===== config.mk =====
export PLATFORM = asap7
export DESIGN_NAME = instr_mem_loader_flat
export DESIGN_NICKNAME = d
export VERILOG_FILES = /design/src/rtl/instr_mem_loader_if.sv /design/src/rtl/instr_mem_loader.sv /design/src/flat_wrapper.sv
export SDC_FILE = /design/constraint.sdc
export NUM_CORES = 1
export LEC_CHECK = 0
export ABC_AREA = 1
export BUFFER_PORTS_ARGS = -buffer_cell BUFx2_ASAP7_75t_R
export CAP_MARGIN = 20
export CORE_MARGIN = 1
export CORE_UTILIZATION = 35
export CORNER = TC
export DETAILED_ROUTE_END_ITERATION = 10
export GPL_TIMING_DRIVEN = 1
export HOLD_SLACK_MARGIN = 3.0
export SYNTH_ARGS = -nofsm -noshare
export SYNTH_HDL_FRONTEND = slang
export SYNTH_SLANG_ARGS = --single-unit
export TNS_END_PERCENT = 50

===== constraint.sdc =====
# times in ps, capacitances in fF
create_clock -name clock -period 480 [get_ports clock]
set_clock_uncertainty 5 [all_clocks]
set_input_delay 144 -clock clock [delete_from_list [all_inputs] [get_ports clock]]
set_output_delay 144 -clock clock [all_outputs]
set_load 1 [all_outputs]

===== src/rtl/instr_mem_loader_if.sv =====
// rtl/instr_mem_loader_if.sv - byte stream in and IF memory write port out of the instruction loader
interface instr_mem_loader_if #(
   parameter int PC_SIZE = 10
);
   logic [7:0]         rx_data;
   logic               rx_valid;
   logic               rx_ready;
   logic [PC_SIZE-1:0] PC_write;
   logic [31:0]        instruction_in;
   logic               reset_IF_memory;

   modport master (
      input  rx_data,
      input  rx_valid,
      output rx_ready,
      output PC_write,
      output instruction_in,
      output reset_IF_memory
   );

   modport slave (
      output rx_data,
      output rx_valid,
      input  rx_ready,
      input  PC_write,
      input  instruction_in,
      input  reset_IF_memory
   );
endinterface


===== src/rtl/instr_mem_loader.sv =====
// rtl/instr_mem_loader.sv - loads a length-prefixed instruction stream into IF memory; LOADER_CHECKSUM_EN adds a trailing XOR check byte
module instr_mem_loader #(
   parameter int PC_SIZE = 10,
   parameter int PC_STEP = 4
) (
   input  logic               clock,
   input  logic               reset,
   input  logic               load_start,
   instr_mem_loader_if.master bus,
   output logic               core_reset,
   output logic               busy,
   output logic               done,
   output logic               error
);
   localparam int unsigned MAX_WORDS = (32'd1 << PC_SIZE) / PC_STEP;

   typedef enum logic [2:0] {
      S_IDLE,
      S_LEN_LO,
      S_LEN_HI,
      S_COLLECT,
      S_WRITE,
      S_DONE,
      S_ERROR
`ifdef LOADER_CHECKSUM_EN
      , S_CHECK
`endif
   } state_t;

   state_t state_q, state_d;

   logic rx_ready_q, rx_ready_d;
   logic wr_q, wr_d;
   logic core_reset_q, core_reset_d;
   logic busy_q, busy_d;
   logic done_q, done_d;
   logic error_q, error_d;

   logic [PC_SIZE-1:0] pc_q;
   logic [31:0]        instr_q;
   logic [15:0]        len_q;
   logic [15:0]        count_q;
   logic [1:0]         byte_idx_q;
   logic [23:0]        shift_q;
`ifdef LOADER_CHECKSUM_EN
   logic [7:0]         csum_q;
`endif

   logic        accept;
   logic        start_ok;
   logic [15:0] hdr_len;
   logic        len_bad;
   logic        last_word;

   // a byte moves only when the loader advertised ready and the source has data
   assign accept    = bus.rx_valid && rx_ready_q;
   assign start_ok  = load_start && ((state_q == S_IDLE) || (state_q == S_DONE) || (state_q == S_ERROR));
   assign hdr_len   = {bus.rx_data, len_q[7:0]};
   assign len_bad   = (hdr_len == 16'd0) || (32'(hdr_len) > MAX_WORDS);
   assign last_word = (count_q + 16'd1) == len_q;

   // state register plus registered control outputs
   always_ff @(posedge clock) begin
      if (reset) begin
         state_q      <= S_IDLE;
         rx_ready_q   <= 1'b0;
         wr_q         <= 1'b0;
         core_reset_q <= 1'b1;
         busy_q       <= 1'b0;
         done_q       <= 1'b0;
         error_q      <= 1'b0;
      end else begin
         state_q      <= state_d;
         rx_ready_q   <= rx_ready_d;
         wr_q         <= wr_d;
         core_reset_q <= core_reset_d;
         busy_q       <= busy_d;
         done_q       <= done_d;
         error_q      <= error_d;
      end
   end

   // next state, and control outputs decoded from the state being entered
   always_comb begin
      state_d = state_q;
      case (state_q)
         S_IDLE, S_DONE, S_ERROR: begin
            if (load_start) state_d = S_LEN_LO;
         end
         S_LEN_LO: begin
            if (accept) state_d = S_LEN_HI;
         end
         S_LEN_HI: begin
            if (accept) state_d = len_bad ? S_ERROR : S_COLLECT;
         end
         S_COLLECT: begin
            if (accept && (byte_idx_q == 2'd3)) state_d = S_WRITE;
         end
         S_WRITE: begin
            if (last_word) begin
`ifdef LOADER_CHECKSUM_EN
               state_d = S_CHECK;
`else
               state_d = S_DONE;
`endif
            end else begin
               state_d = S_COLLECT;
            end
         end
`ifdef LOADER_CHECKSUM_EN
         S_CHECK: begin
            if (accept) state_d = (bus.rx_data == csum_q) ? S_DONE : S_ERROR;
         end
`endif
         default: state_d = S_IDLE;
      endcase

      rx_ready_d   = (state_d == S_LEN_LO) || (state_d == S_LEN_HI) || (state_d == S_COLLECT);
`ifdef LOADER_CHECKSUM_EN
      if (state_d == S_CHECK) rx_ready_d = 1'b1;
`endif
      wr_d         = (state_d == S_WRITE);
      core_reset_d = (state_d != S_DONE);
      busy_d       = !((state_d == S_IDLE) || (state_d == S_DONE) || (state_d == S_ERROR));
      done_d       = (state_d == S_DONE);
      error_d      = (state_d == S_ERROR);
   end

   // header capture, little-endian word assembly, write address and word count
   always_ff @(posedge clock) begin
      if (reset) begin
         pc_q       <= '0;
         instr_q    <= '0;
         len_q      <= '0;
         count_q    <= '0;
         byte_idx_q <= '0;
         shift_q    <= '0;
`ifdef LOADER_CHECKSUM_EN
         csum_q     <= '0;
`endif
      end else begin
         if (start_ok) begin
            pc_q       <= '0;
            count_q    <= '0;
            byte_idx_q <= '0;
`ifdef LOADER_CHECKSUM_EN
            csum_q     <= '0;
`endif
         end
         if (accept) begin
            case (state_q)
               S_LEN_LO: len_q[7:0]  <= bus.rx_data;
               S_LEN_HI: len_q[15:8] <= bus.rx_data;
               S_COLLECT: begin
                  // earlier bytes sink toward bit 0 so the first byte ends up least significant
                  shift_q    <= {bus.rx_data, shift_q[23:8]};
                  byte_idx_q <= byte_idx_q + 2'd1;
`ifdef LOADER_CHECKSUM_EN
                  csum_q     <= csum_q ^ bus.rx_data;
`endif
                  if (byte_idx_q == 2'd3) instr_q <= {bus.rx_data, shift_q};
               end
               default: ;
            endcase
         end
         if (state_q == S_WRITE) begin
            pc_q    <= pc_q + PC_SIZE'(PC_STEP);
            count_q <= count_q + 16'd1;
         end
      end
   end

   assign bus.rx_ready        = rx_ready_q;
   assign bus.PC_write        = pc_q;
   assign bus.instruction_in  = instr_q;
   assign bus.reset_IF_memory = wr_q;
   assign core_reset          = core_reset_q;
   assign busy                = busy_q;
   assign done                = done_q;
   assign error               = error_q;
endmodule


===== src/flat_wrapper.sv =====
// flat-port wrapper written by rule: the top's interface ports become plain ports
module instr_mem_loader_flat 
#(
   parameter int PC_SIZE = 10,
   parameter int PC_STEP = 4
)
  (clock, reset, load_start, core_reset, busy, done, error, bus_rx_data, bus_rx_valid, bus_rx_ready, bus_PC_write, bus_instruction_in, bus_reset_IF_memory);
  instr_mem_loader_if #(.PC_SIZE(PC_SIZE)) bus_i ();
  input  logic clock;
  input  logic reset;
  input  logic load_start;
  output logic core_reset;
  output logic busy;
  output logic done;
  output logic error;
  input wire logic [$bits(bus_i.rx_data)-1:0] bus_rx_data;
  input wire logic [$bits(bus_i.rx_valid)-1:0] bus_rx_valid;
  output wire logic [$bits(bus_i.rx_ready)-1:0] bus_rx_ready;
  output wire logic [$bits(bus_i.PC_write)-1:0] bus_PC_write;
  output wire logic [$bits(bus_i.instruction_in)-1:0] bus_instruction_in;
  output wire logic [$bits(bus_i.reset_IF_memory)-1:0] bus_reset_IF_memory;
  assign bus_i.rx_data = bus_rx_data;
  assign bus_i.rx_valid = bus_rx_valid;
  assign bus_rx_ready = bus_i.rx_ready;
  assign bus_PC_write = bus_i.PC_write;
  assign bus_instruction_in = bus_i.instruction_in;
  assign bus_reset_IF_memory = bus_i.reset_IF_memory;
  instr_mem_loader #(.PC_SIZE(PC_SIZE), .PC_STEP(PC_STEP)) u_core (.clock(clock), .reset(reset), .load_start(load_start), .bus(bus_i), .core_reset(core_reset), .busy(busy), .done(done), .error(error));
endmodule

# ---- Yosys cells after proc, flatten, opt, wreduce, memory -nomap -nowiden
# Index checks and enable logic that the tools add are counted.
dict set report op_classes {
  n_reduce_logical 20
  n_addsub 3
  mux 14
  n_eq_ne 15
  order_cmp 1
}
# cell n
set op_table {}
lappend op_table {{16-bit two-way mux} 2}
lappend op_table {{10-bit two-way mux} 2}
lappend op_table {{3-bit == test, second input constant} 6}
lappend op_table {{3-bit two-way mux} 6}
lappend op_table {{16-bit by 1-bit adder with 16-bit output, second input constant} 1}
lappend op_table {{16-bit == test} 1}
lappend op_table {{16-bit by 9-bit greater-than comparator with 1-bit output, second input constant} 1}
lappend op_table {{16-bit zero test} 1}
lappend op_table {{3-bit case mux with 5 select lines} 1}
lappend op_table {{3-bit by 2-bit == test with 1-bit output, second input constant} 4}
lappend op_table {{10-bit by 3-bit adder with 10-bit output, second input constant} 1}
lappend op_table {{1-bit logical OR} 7}
lappend op_table {{3-bit by 1-bit == test with 1-bit output, second input constant} 2}
lappend op_table {{3-bit zero test} 2}
lappend op_table {{2-bit two-way mux} 3}
lappend op_table {{2-bit AND reduction} 3}
lappend op_table {{1-bit logical AND} 3}
lappend op_table {{3-bit inequality test, second input constant} 1}
lappend op_table {{3-bit AND reduction} 1}
lappend op_table {{3-bit OR reduction} 1}
lappend op_table {{2-bit by 1-bit adder with 2-bit output, second input constant} 1}
lappend op_table {{2-bit == test, second input constant} 1}
lappend op_table {{2-bit nonzero test} 1}
lappend op_table {{1-bit zero test} 1}
dict set report totals {
  inputBits 12
  output_inout_bits 48
  reg_bits 109
}

# ---- Logic depth before layout (Yosys ltp)
# Gate-level depths: netlist of run 1.
dict set report logic_depth {
  word_depth 9
  ltp_mapped 14
  ltp_nobuf 13
}

# ---- Least setup slack after synthesis of run 1
# OpenSTA, ideal clock, no wires.
dict set report synth_path {
  path_type {in2reg}
  startpoint {input port bus_rx_valid}
  endpoint {register u_core.error_q (netlist: u_core.error)}
  slack_ps 69.5
  setup_time_ps 14.9
  arrival_time_ps 390.6
  cell_stages 11
  required_time_ps 460.1
  path_buffers 0
  path_cell_list {INVx1 NOR2x1 INVx1 NOR2x1 AND3x1 INVx1 AND2x2 OAI21x1 AOI21x1 NOR2x2 AND2x4}
}
dict set report synth_via {
  elab_chain_cells 5
}
# item line
set synth_lines {}
lappend synth_lines {{from (decl)} flat_wrapper.sv:17} ;# input wire logic [$bits(bus_i.rx_valid)-1:0] bus_rx_valid;
lappend synth_lines {{1-bit logical AND *} instr_mem_loader.sv:56} ;# assign accept = bus.rx_valid && rx_ready_q;
lappend synth_lines {{1-bit logical AND} instr_mem_loader.sv:97} ;# if (accept && (byte_idx_q == 2'd3)) state_d = S_WRITE;
lappend synth_lines {{3-bit two-way mux} instr_mem_loader.sv:97}
lappend synth_lines {{3-bit case mux with 5 select lines *} instr_mem_loader.sv:86} ;# case (state_q)
lappend synth_lines {{3-bit == test *} instr_mem_loader.sv:126} ;# error_d = (state_d == S_ERROR);
lappend synth_lines {{to (signal assigned)} instr_mem_loader.sv:79} ;# error_q <= error_d;
lappend synth_lines {{to (decl)} instr_mem_loader.sv:37} ;# logic error_q, error_d;
# Mark *: on every way between the ends. The rest lies on a longest branch, timed or not.
# A chain may end at the register's enable or synchronous reset.

# ---- Worst setup path in the final report of run 1
dict set report layout_path {
  startpoint {register u_core.count_q[1]}
  endpoint {register u_core.core_reset_q (netlist: u_core.core_reset)}
}
dict set report layout_via {
  elab_chain_cells 5
}
# item line
set layout_lines {}
lappend layout_lines {{from (decl)} instr_mem_loader.sv:42} ;# logic [15:0] count_q;
lappend layout_lines {{from (signal assigned)} instr_mem_loader.sv:168} ;# count_q <= count_q + 16'd1;
lappend layout_lines {{16-bit by 1-bit adder with 16-bit output} instr_mem_loader.sv:60} ;# assign last_word = (count_q + 16'd1) == len_q;
lappend layout_lines {{16-bit == test} instr_mem_loader.sv:60}
lappend layout_lines {{3-bit two-way mux} instr_mem_loader.sv:100} ;# if (last_word) begin
lappend layout_lines {{3-bit case mux with 5 select lines} instr_mem_loader.sv:86}
lappend layout_lines {{3-bit inequality test} instr_mem_loader.sv:123} ;# core_reset_d = (state_d != S_DONE);
lappend layout_lines {{to (signal assigned)} instr_mem_loader.sv:76} ;# core_reset_q <= core_reset_d;
lappend layout_lines {{to (decl)} instr_mem_loader.sv:34} ;# logic core_reset_q, core_reset_d;
# Every way passes these cells.

==> flow_metrics.tcl, run 1 <==
set metrics [dict create \
    outcome "finished, final reports clean" \
    p_total_mw 0.4520 \
    place_hpwl_um 1227 \
    grt_pass1_vias 5109 \
    fin_nets 743 \
    rr_startpoint "u_core.count_q[1]" \
    pre_cts_ws_ps 57.51 \
    h-tree-depth 3 \
    synth-seq-cells 107 \
    postSynth.asyncResetShare_pct 0 \
    slowest_stage "DFFHQNx1" \
    num_io_pins 60 \
    wl_per_cell_um 1.961 \
    yosysWarnings 1 \
    grt-ovfl-total 0 \
    via_count 5540 \
    core_um2 231.9 \
    numPortBuffers 57 \
    initial_core_util_pct 35.82 \
    drive_gt1_share_pct 32.38 \
    hp-class "flip-flop to flip-flop" \
    crit_type "flip-flop to flip-flop" \
    post-route-period-util_pct 88.71 \
    fin_crit_ps 425.8 \
    setup_tns_ps 0 \
    cts_max_path_buffers 2 \
    required_ps 531 \
    final_core_util_pct 39.22 \
    wirelength_um 1661 \
    worstPathMaxFanout 7 \
    fillCellCount 1176 \
    hold_viol_final 0 \
    power.density_nw_per_um2 4970 \
    synth_comb_area_leader "compound AO/OA/AOI/OAI gates" \
    die_y_um 17.40 \
    holdBufCountCts 0 \
    postSynthAreaPerCell_um2 0.1223 \
    path_delay_family "simple AND/OR/NAND/NOR gates" \
    synth_compound_area_share_pct 25.53 \
    path_depth 12 \
    synth-simple-area-share_pct 23.23 \
    crit_start "u_core.count_q[1]" \
    post_cts_resized 0 \
    cts-buffers-inserted 9 \
    worstRegToRegCells 12 \
    gp_congestion 0.5592 \
    endpoint_kind "flip-flop" \
    placed_cells 832 \
    grt_max_degree 36 \
    die_area_um2 302.9 \
    grt_pass1_wl_um 2604 \
    grtUsageTotal_pct 6.748 \
    cp_slowest_stage_delay_ps 86 \
    layout_commonest_cell "INVx1" \
    leakage_nw 89.70 \
    areaGrowthSynthToFinish_pct 9.515 \
    fmax_ghz 2.348 \
    cp-endpoint "u_core.core_reset" \
    r2r_slack_ps 54 \
    first_iter_violations 108 \
    antenna-diode-count 0 \
    slew_violations 0 \
    synth_fa_ha_area_share_pct 0 \
    ys_seq_area_share_pct 37.57 \
    clk_pin_slew_ps 35 \
    final_cell_mix "INVx1, DFFHQNx1, OA21x2" \
    worstPathArrival_ps 477 \
    drtPass1Iterations 4 \
    ir_worst_vdd_mv 1.654 \
    final_cells 847 \
    synthCells 679 \
    worst-path-buf-inv 1 \
    synth_cell_types 33 \
    drc 0 \
    insertion_delay_ps 69 \
    rows 56 \
    syn_area_um2 83.05 \
    ant_nets 0 \
    numClockSinks 107 \
    synthFlopType "DFFHQNx1" \
    cts_root_buf "BUFx4" \
    tightest_slew_ps 114.6 \
    cts_setup_buffers 0 \
    rr_endpoint "u_core.core_reset" \
    fin_ws_ps 54.17 \
    synth-xor-area-share_pct 3.529 \
    worst_setup_path_start_kind "flip-flop" \
    rsz0062_at_grt "false" \
    via_per_inst 6.541 \
    fp.dieW_um 17.40 \
    slew_headroom_pct 64.19 \
    drv_cap 0 \
    worstPathCellList "NOR2x2 -> NAND2x2 -> NOR2x2 -> XOR2x1 -> XOR2x2 -> INVx1 -> NAND3x1 -> NOR2x1 -> AOI21x1 -> NOR2x1 -> AND2x2 -> NAND2x2" \
    tritoncts "built" \
    setup-violations-final 0 \
]
## report_power, final
part | internal (mW) | switching, mW
combinational | 0.0157 | 0.0234
sequential | 0.266 | 0.00238
clock | 0.0438 | 0.101
## cells by family (layout without fill, tap and decap cells)
family | count (synthesis) | count (layout)
compound gates | 200 | 200
simple gates | 188 | 188
flops | 107 | 107
other cells | 1 | 2
xor+xnor | 18 | 18
buf+inv | 165 | 220
## worst min-delay path by stage
stage	endpoint	from	slack [ps]	depth (start not counted)
floorplan	u_core.shift_q[0]	u_core.shift_q[0]	45	1
global placement	u_core.shift_q[4]	u_core.shift_q[4]	47	1
detailed placement	u_core.shift_q[4]	u_core.shift_q[4]	47	1
CTS	u_core.shift_q[4]	u_core.shift_q[4]	46	1
global route	u_core.shift_q[5]	u_core.shift_q[5]	47	1
finish	u_core.shift_q[4]	u_core.shift_q[4]	45	1
## worst register-to-register path, delay by kind of cell, from the launching register on
kind / cells / stage delay, ps
flip-flops: 1 / 86
AND/OR/NAND/NOR: 8 / 219
XOR/XNOR: 2 / 71
buffers and inverters: 1 / 11
AO/OA/AOI/OAI: 1 / 21
## cell type report
class	count	area (um2)	share of cell area, %
Inverter	135	5.934	6.525
Clock inverter	6	0.7144	0.7855
Clock buffer	9	0.9185	1.010
Sequential cell	107	31.20	34.31
Tie cell	2	0.08748	0.09618
Tap cell	112	3.266	3.591
Timing Repair Buffer	70	5.409	5.947
Multi-Input combinational cell	406	43.42	47.74
## cells in the mapped netlist, drive strengths merged (7+ instances only)
| library cell | count | share of area [%] |
|---|---|---|
| XOR2 | 17 | 3.3 |
| AO32 | 10 | 1.4 |
| AOI21 | 34 | 4.8 |
| INV | 135 | 7.1 |
| NOR2 | 54 | 6.1 |
| NAND2 | 38 | 4.4 |
| DFFHQN | 107 | 38 |
| NOR3 | 19 | 3.8 |
| BUF | 30 | 3.0 |
| NAND3 | 8 | 1.5 |
| OA211 | 8 | 1.1 |
| OA21 | 85 | 10 |
| AND2 | 31 | 3.3 |
| AO22 | 7 | 1.1 |
| AND3 | 27 | 2.8 |
| OR3 | 8 | 0.84 |
| AO21 | 39 | 4.1 |
| OAI21 | 15 | 2.1 |
## state kept, by name (all words and copies together), names as in the netlist
| signal | count |
|---|---|
| u_core.core_reset | 1 |
| u_core.byte_idx_q | 2 |
| u_core.bus.PC_write | 8 |
| u_core.len_q | 16 |
| u_core.done | 1 |
| u_core.shift_q | 24 |
| u_core.error | 1 |
| u_core.bus.rx_ready | 1 |
| u_core.count_q | 16 |
| u_core.bus.reset_IF_memory | 1 |
| u_core.busy | 1 |
| u_core.bus.instruction_in | 32 |
| u_core.state_q | 3 |
## per-layer routing
layer / global-route usage (%) / routed length [um] / up-vias
M7: 0 / 0 / -
M6: 0 / 0 / 0
M5: 1.645 / 34 / 0
M4: 1.641 / 98 / 43
M3: 13.43 / 811 / 226
M2: 16.10 / 717 / 2997
M1: - / - / 2274
## metrics by stage
step / cell area (um2) / hold WS [ps]
after floorplan: 83.09 / 45.45
after global placement: 89.32 / 46.76
after detailed placement: 89.32 / 47.06
after CTS: 90.95 / 46.03
after global routing: 90.95 / 47.41
final: 90.95 / 45.10
(Power assumes the default switching activity.)
==> inputs of run 2 (changes only) <==
--- a/config.mk
+++ b/config.mk
@@ -14,6 +14,7 @@
 export DETAILED_ROUTE_END_ITERATION = 10
 export GPL_TIMING_DRIVEN = 1
 export HOLD_SLACK_MARGIN = 3.0
+export PLACE_DENSITY = 0.61
 export SYNTH_ARGS = -nofsm -noshare
 export SYNTH_HDL_FRONTEND = slang
 export SYNTH_SLANG_ARGS = --single-unit
==> run 2 against run 1 <==
  * Setup slack better by 3.2 ps
  * Fmax up 0.75%
  * Final area up 0.24%
  * Sequential share of layout area down 0.082 points
  * Power down 0.20%
  * Global-route usage down 0.060 points
  * Core utilization up 0.094 points
  * Worst hold slack better by 0.55 ps
  * Combinational power about the same
  * Die area unchanged
  * Critical path type unchanged
  * Largest cell class unchanged
  * Highest routed layer unchanged
==> flow_metrics.tcl, run 2 (synthesized netlist as in run 1, its figures left out) <==
set metrics [dict create \
    outcome "finished, final reports clean" \
    fin_crit_ps 422.6 \
    setup-violations-final 0 \
    drv_cap 0 \
    tritoncts "built" \
    gp_congestion 0.5725 \
    die_y_um 17.40 \
    min_path_cells 1 \
    fmax_ghz 2.366 \
    slew_violations 0 \
    fin_nets 743 \
    grtUsageTotal_pct 6.687 \
    h-tree-depth 3 \
    post-route-period-util_pct 88.05 \
    rows 56 \
    largest_reg_flops 32 \
    drive_gt1_share_pct 32.38 \
    grt_pass1_vias 5121 \
    worstPathCellList "NOR2x2 -> NAND2x2 -> NOR2x2 -> XOR2x1 -> XOR2x2 -> INVx1 -> NAND3x1 -> NOR2x1 -> AOI21x1 -> NOR2x1 -> AND2x2 -> NAND2x2" \
    worst-path-buf-inv 1 \
    min_to "u_core.shift_q[0]" \
    ant_nets 0 \
    rsz0062_at_grt "false" \
    slowest_stage "DFFHQNx1" \
    final_cell_mix "INVx1, DFFHQNx1, OA21x2" \
    numPortBuffers 57 \
    wirelength_um 1648 \
    rr_startpoint "u_core.count_q[1]" \
    fillCellCount 1134 \
    post_cts_resized 0 \
    wl_per_cell_um 1.946 \
    drc 0 \
    initial_core_util_pct 35.82 \
    worstPathArrival_ps 474 \
    grt_pass1_wl_um 2594 \
    num_io_pins 60 \
    place_hpwl_um 1232 \
    slew_headroom_pct 60.68 \
    cts-buffers-inserted 9 \
    cts_max_path_buffers 2 \
    drtPass1Iterations 4 \
    fp.dieW_um 17.40 \
    clk_pin_slew_ps 34 \
    power.density_nw_per_um2 4948 \
    fin_hold_ws_ps 45.65 \
    rr_endpoint "u_core.core_reset" \
    cts_setup_buffers 0 \
    grt-ovfl-total 0 \
    first_iter_violations 79 \
    worst_setup_path_start_kind "flip-flop" \
    tightest_slew_ps 125.8 \
    antenna-diode-count 0 \
    worst_hold_startpoint "u_core.shift_q[0]" \
    path_delay_family "simple AND/OR/NAND/NOR gates" \
    via_per_inst 6.472 \
    numClockSinks 107 \
    path_depth 12 \
    insertion_delay_ps 69 \
    required_ps 531 \
    core_um2 231.9 \
    crit_type "flip-flop to flip-flop" \
    worstPathMaxFanout 7 \
    leakage_nw 89.69 \
    ir_worst_vdd_mv 1.635 \
    die_area_um2 302.9 \
    setup_tns_ps 0 \
    cp_slowest_stage_delay_ps 86 \
    hp-class "flip-flop to flip-flop" \
    layout_commonest_cell "INVx1" \
    grt_max_degree 34 \
    hold_viol_final 0 \
    r2r_slack_ps 57 \
    cts_root_buf "BUFx4" \
    via_count 5482 \
    worstRegToRegCells 12 \
    endpoint_kind "flip-flop" \
    holdBufCountCts 0 \
    areaGrowthSynthToFinish_pct 9.778 \
]
==> run 2: cell type report <==
type | instances | area [um2] | area share (%)
clock buffers | 9 | 0.9185 | 1.008
well taps | 112 | 3.266 | 3.582
tie cells | 2 | 0.08748 | 0.09595
repair buffers | 70 | 5.409 | 5.933
inverters | 135 | 5.934 | 6.509
clock inverters | 6 | 0.9331 | 1.024
flip-flops and latches | 107 | 31.20 | 34.22
multi-input cells | 406 | 43.42 | 47.63
==> run 2: worst max-delay path by stage <==
stage                      start           endpoint  slack (ps)
3_3_place_gp   u_core.count_q[1]  u_core.core_reset          65
2_1_floorplan       bus_rx_valid       u_core.error          70
3_5_place_dp   u_core.count_q[1]  u_core.core_reset          59
6_report       u_core.count_q[1]  u_core.core_reset          57
4_1_cts        u_core.count_q[1]  u_core.core_reset          57
5_1_grt        u_core.count_q[1]  u_core.core_reset          37
==> run 2: where the power goes <==
| part | leakage, nW | internal, mW | switching (mW) |
|---|---|---|---|
| clock | 2.02 | 0.0439 | 0.0999 |
| combinational | 64.3 | 0.0157 | 0.0235 |
| sequential | 23.4 | 0.266 | 0.00243 |
==> run 2: through the flow <==
| step | area (um2) | setup WS, ps | util (%) | cells | power (mW) |
|---|---|---|---|---|---|
| 2_1_floorplan | 83.09 | 69.52 | - | 680 | 0.3112 |
| 3_3_place_gp | 89.32 | 64.78 | 38.52 | 832 | 0.3197 |
| 3_5_place_dp | 89.32 | 59.10 | 38.52 | 832 | 0.3197 |
| 4_1_cts | 91.17 | 57.05 | 39.32 | 847 | 0.4539 |
| 5_1_grt | 91.17 | 36.56 | 39.32 | 847 | 0.4625 |
| 6_report | 91.17 | 57.36 | 39.32 | 847 | 0.4511 |
==> run 2: routing by layer <==
metal | wire length [um] | up-vias | GRT usage [%] | part of all wire [%]
M4 | 84 | 53 | 1.344 | 5.1
M3 | 791 | 182 | 13.33 | 48
M1 | - | 2274 | - | -
M2 | 727 | 2973 | 16.00 | 44
M5 | 45 | 0 | 1.845 | 2.7
M7 | 0 | - | 0 | 0
M6 | 0 | 0 | 0 | 0
==> inputs of run 3 (changes only) <==
--- a/config.mk
+++ b/config.mk
@@ -5,7 +5,6 @@
 export SDC_FILE = /design/constraint.sdc
 export NUM_CORES = 1
 export LEC_CHECK = 0
-export ABC_AREA = 1
 export BUFFER_PORTS_ARGS = -buffer_cell BUFx2_ASAP7_75t_R
 export CAP_MARGIN = 20
 export CORE_MARGIN = 1
==> run 3 against run 2 <==
  * Setup slack gained 7.0 ps
  * Clock-buffer cell count grew 2
  * Global-route usage shrank 0.58 points
  * Fmax grew 1.7%
  * Critical path type unchanged
  * First-iteration DRC count grew 100%
  * Core utilization grew 0.38 points
  * Combinational power shrank 12%
  * Clock power grew 21%
  * Critical endpoint is now u_core.error
  * Routed wire length shrank 16%
==> flow_metrics.tcl, run 3 <==
set metrics [dict create \
    crit_start "u_core.count_q[1]" \
    fillCellCount 1022 \
    h-tree-depth 3 \
    p_seq_share_pct 56.2 \
    largest_reg_flops 32 \
    regArea_um2 31.20 \
    cts_max_path_buffers 2 \
    fin_hold_ws_ps 66.10 \
    postSynthAreaPerCell_um2 0.1285 \
    die_y_um 16.59 \
    synthFlopType "DFFHQNx1" \
    fin_nets 634 \
    p_comb_share_pct 7.2 \
    synth-seq-cells 107 \
    fin_crit_ps 415.6 \
    areaGrowthSynthToFinish_pct 10.74 \
    holdBufCountCts 0 \
    worst-path-buf-inv 1 \
    rr_startpoint "u_core.count_q[1]" \
    die_area_um2 275.2 \
    ys_top_cells_by_count "DFFHQNx1, INVx1, OA211x2" \
    setup-violations-final 0 \
    worst_setup_path_start_kind "flip-flop" \
    grt-ovfl-total 0 \
    ant_nets 0 \
    path_delay_family "simple AND/OR/NAND/NOR gates" \
    grt_pass1_vias 4503 \
    rr_endpoint "u_core.error" \
    crit_type "flip-flop to flip-flop" \
    crit_path_frequent_cell "OR5x1" \
    drive_gt1_share_pct 38.60 \
    slew_headroom_pct 44.57 \
    gp_congestion 0.5436 \
    insertion_delay_ps 70 \
    power.net_switching_mw 0.1227 \
    p_total_mw 0.4766 \
    setup_tns_ps 0 \
    first_iter_violations 160 \
    leakage_nw 83.22 \
    rows 53 \
    numClockSinks 107 \
    path_depth 8 \
    initial_core_util_pct 35.84 \
    synth_top_cell_by_area "DFFHQNx1" \
    tightest_slew_ps 177.4 \
    core_um2 207.9 \
    final_cell_mix "DFFHQNx1, INVx1, OA211x2" \
    synth_cell_types 33 \
    grt_pass1_wl_um 2217 \
    worstPathMaxFanout 11 \
    cp_slowest_stage_delay_ps 80 \
    postSynth.asyncResetShare_pct 0 \
    worstPathCellList "OR5x1 -> BUFx3 -> OR3x2 -> XNOR2x2 -> OR5x1 -> OR5x1 -> OA21x2 -> NOR3x1" \
    multi_input_area_um2 36.25 \
    post-route-period-util_pct 86.58 \
    cts_setup_buffers 0 \
    final_cells 733 \
    synth_area_leaders "DFFHQNx1, OA211x2, NAND2x1, INVx1, BUFx2" \
    tritoncts "built" \
    num_io_pins 60 \
    grtUsageTotal_pct 6.110 \
    slew_violations 0 \
    synth_most_common_cell "DFFHQNx1" \
    wirelength_um 1389 \
    place_hpwl_um 998.4 \
    ys_seq_area_share_pct 41.88 \
    p_clk_share_pct 36.6 \
    p_sw_share_pct 25.75 \
    via_count 4911 \
    post_cts_resized 0 \
    required_ps 530 \
    clk_pin_slew_ps 34 \
    layout_commonest_cell "DFFHQNx1" \
    cts-buffers-inserted 9 \
    drc 0 \
    synth_top_area_share_pct 41.88 \
    grt_max_degree 59 \
    wl_per_cell_um 1.895 \
    power.density_nw_per_um2 5777 \
    outcome "finished, final reports clean" \
    rsz0062_at_grt "false" \
    slowest_stage "DFFHQNx1" \
    worstPathArrival_ps 465 \
    via_per_inst 6.700 \
    synthCells 580 \
    internal_power_mw 0.3538 \
    syn_area_um2 74.50 \
    worstRegToRegCells 8 \
    endpoint_kind "flip-flop" \
    numPortBuffers 57 \
    antenna-diode-count 0 \
    cts_root_buf "BUFx4" \
    drtPass1Iterations 4 \
    fmax_ghz 2.406 \
    yosysWarnings 1 \
    drv_cap 0 \
    placed_cells 717 \
    fp.dieW_um 16.59 \
    hold_viol_final 0 \
    cp-endpoint "u_core.error" \
    r2r_slack_ps 64 \
    ir_worst_vdd_mv 2.308 \
    hp-class "flip-flop to flip-flop" \
]
run 3: power by group through the flow:
| stage | Combinational [mW] | Sequential [mW] | Clock, mW |
|---|---|---|---|
| 5_1_grt | 0.0362 | 0.268 | 0.185 |
| 3_5_place_dp | 0.0344 | 0.280 | 0 |
| 3_3_place_gp | 0.0342 | 0.280 | 0 |
| 4_1_cts | 0.0346 | 0.268 | 0.177 |
| 6_report | 0.0343 | 0.268 | 0.174 |
| 2_1_floorplan | 0.0274 | 0.279 | 0 |
run 3: how the worst min path moves through the flow:
stage                                start                endpoint  slack [ps]  depth (start not counted)
finish              u_core.bus.PC_write[4]  u_core.bus.PC_write[4]          66                          2
global route        u_core.bus.PC_write[5]  u_core.bus.PC_write[5]          68                          2
CTS                 u_core.bus.PC_write[5]  u_core.bus.PC_write[5]          66                          2
detailed placement  u_core.bus.PC_write[4]  u_core.bus.PC_write[4]          66                          2
global placement    u_core.bus.PC_write[4]  u_core.bus.PC_write[4]          65                          2
floorplan           u_core.bus.PC_write[5]  u_core.bus.PC_write[5]          63                          2
run 3: per-stage QoR:
step,utilization [%],setup slack (ps),area (um2)
6_report,39.69,64.39,82.51
5_1_grt,39.69,56.34,82.51
4_1_cts,39.69,64.80,82.51
3_5_place_dp,38.41,68.67,79.84
3_3_place_gp,38.41,72.52,79.84
2_1_floorplan,-,90.30,74.55
run 3: worst reg2reg max path, stage by stage (launching register included):
cell and delay (ps):
DFFHQNx1 80, OR5x1 56, BUFx3 33, OR3x2 48, XNOR2x2 29, OR5x1 40
OR5x1 56, OA21x2 38, NOR3x1 16
run 3: cell type report:
| type | instances | area share, % |
|---|---|---|
| clock buffer | 11 | 1.891 |
| clock inverter | 5 | 1.343 |
| inverter | 88 | 4.683 |
| multi-input combinational | 344 | 43.93 |
| sequential | 107 | 37.82 |
| tap | 106 | 3.746 |
| tie | 2 | 0.1060 |
| timing repair buffer | 70 | 6.485 |
run 3: per-layer routing:
layer / global-route usage, % / share of wire (%) / routed length [um]
M7: 0 / 0 / 0
M6: 0 / 0 / 0
M5: 1.748 / 3.0 / 42
M4: 1.885 / 5.5 / 76
M3: 12.16 / 49 / 685
M2: 13.93 / 42 / 585
run 3: cells by family (layout without fill, tap and decap cells):
logic type | count (synthesis) | after routing | synth area share [%]
simple gates | 171 | 171 | 21.06
compound gates | 146 | 146 | 21.72
buf+inv | 128 | 174 | 9.413
flops | 107 | 107 | 41.88
xor+xnor | 27 | 27 | 5.871
other cells | 1 | 2 | 0.05871
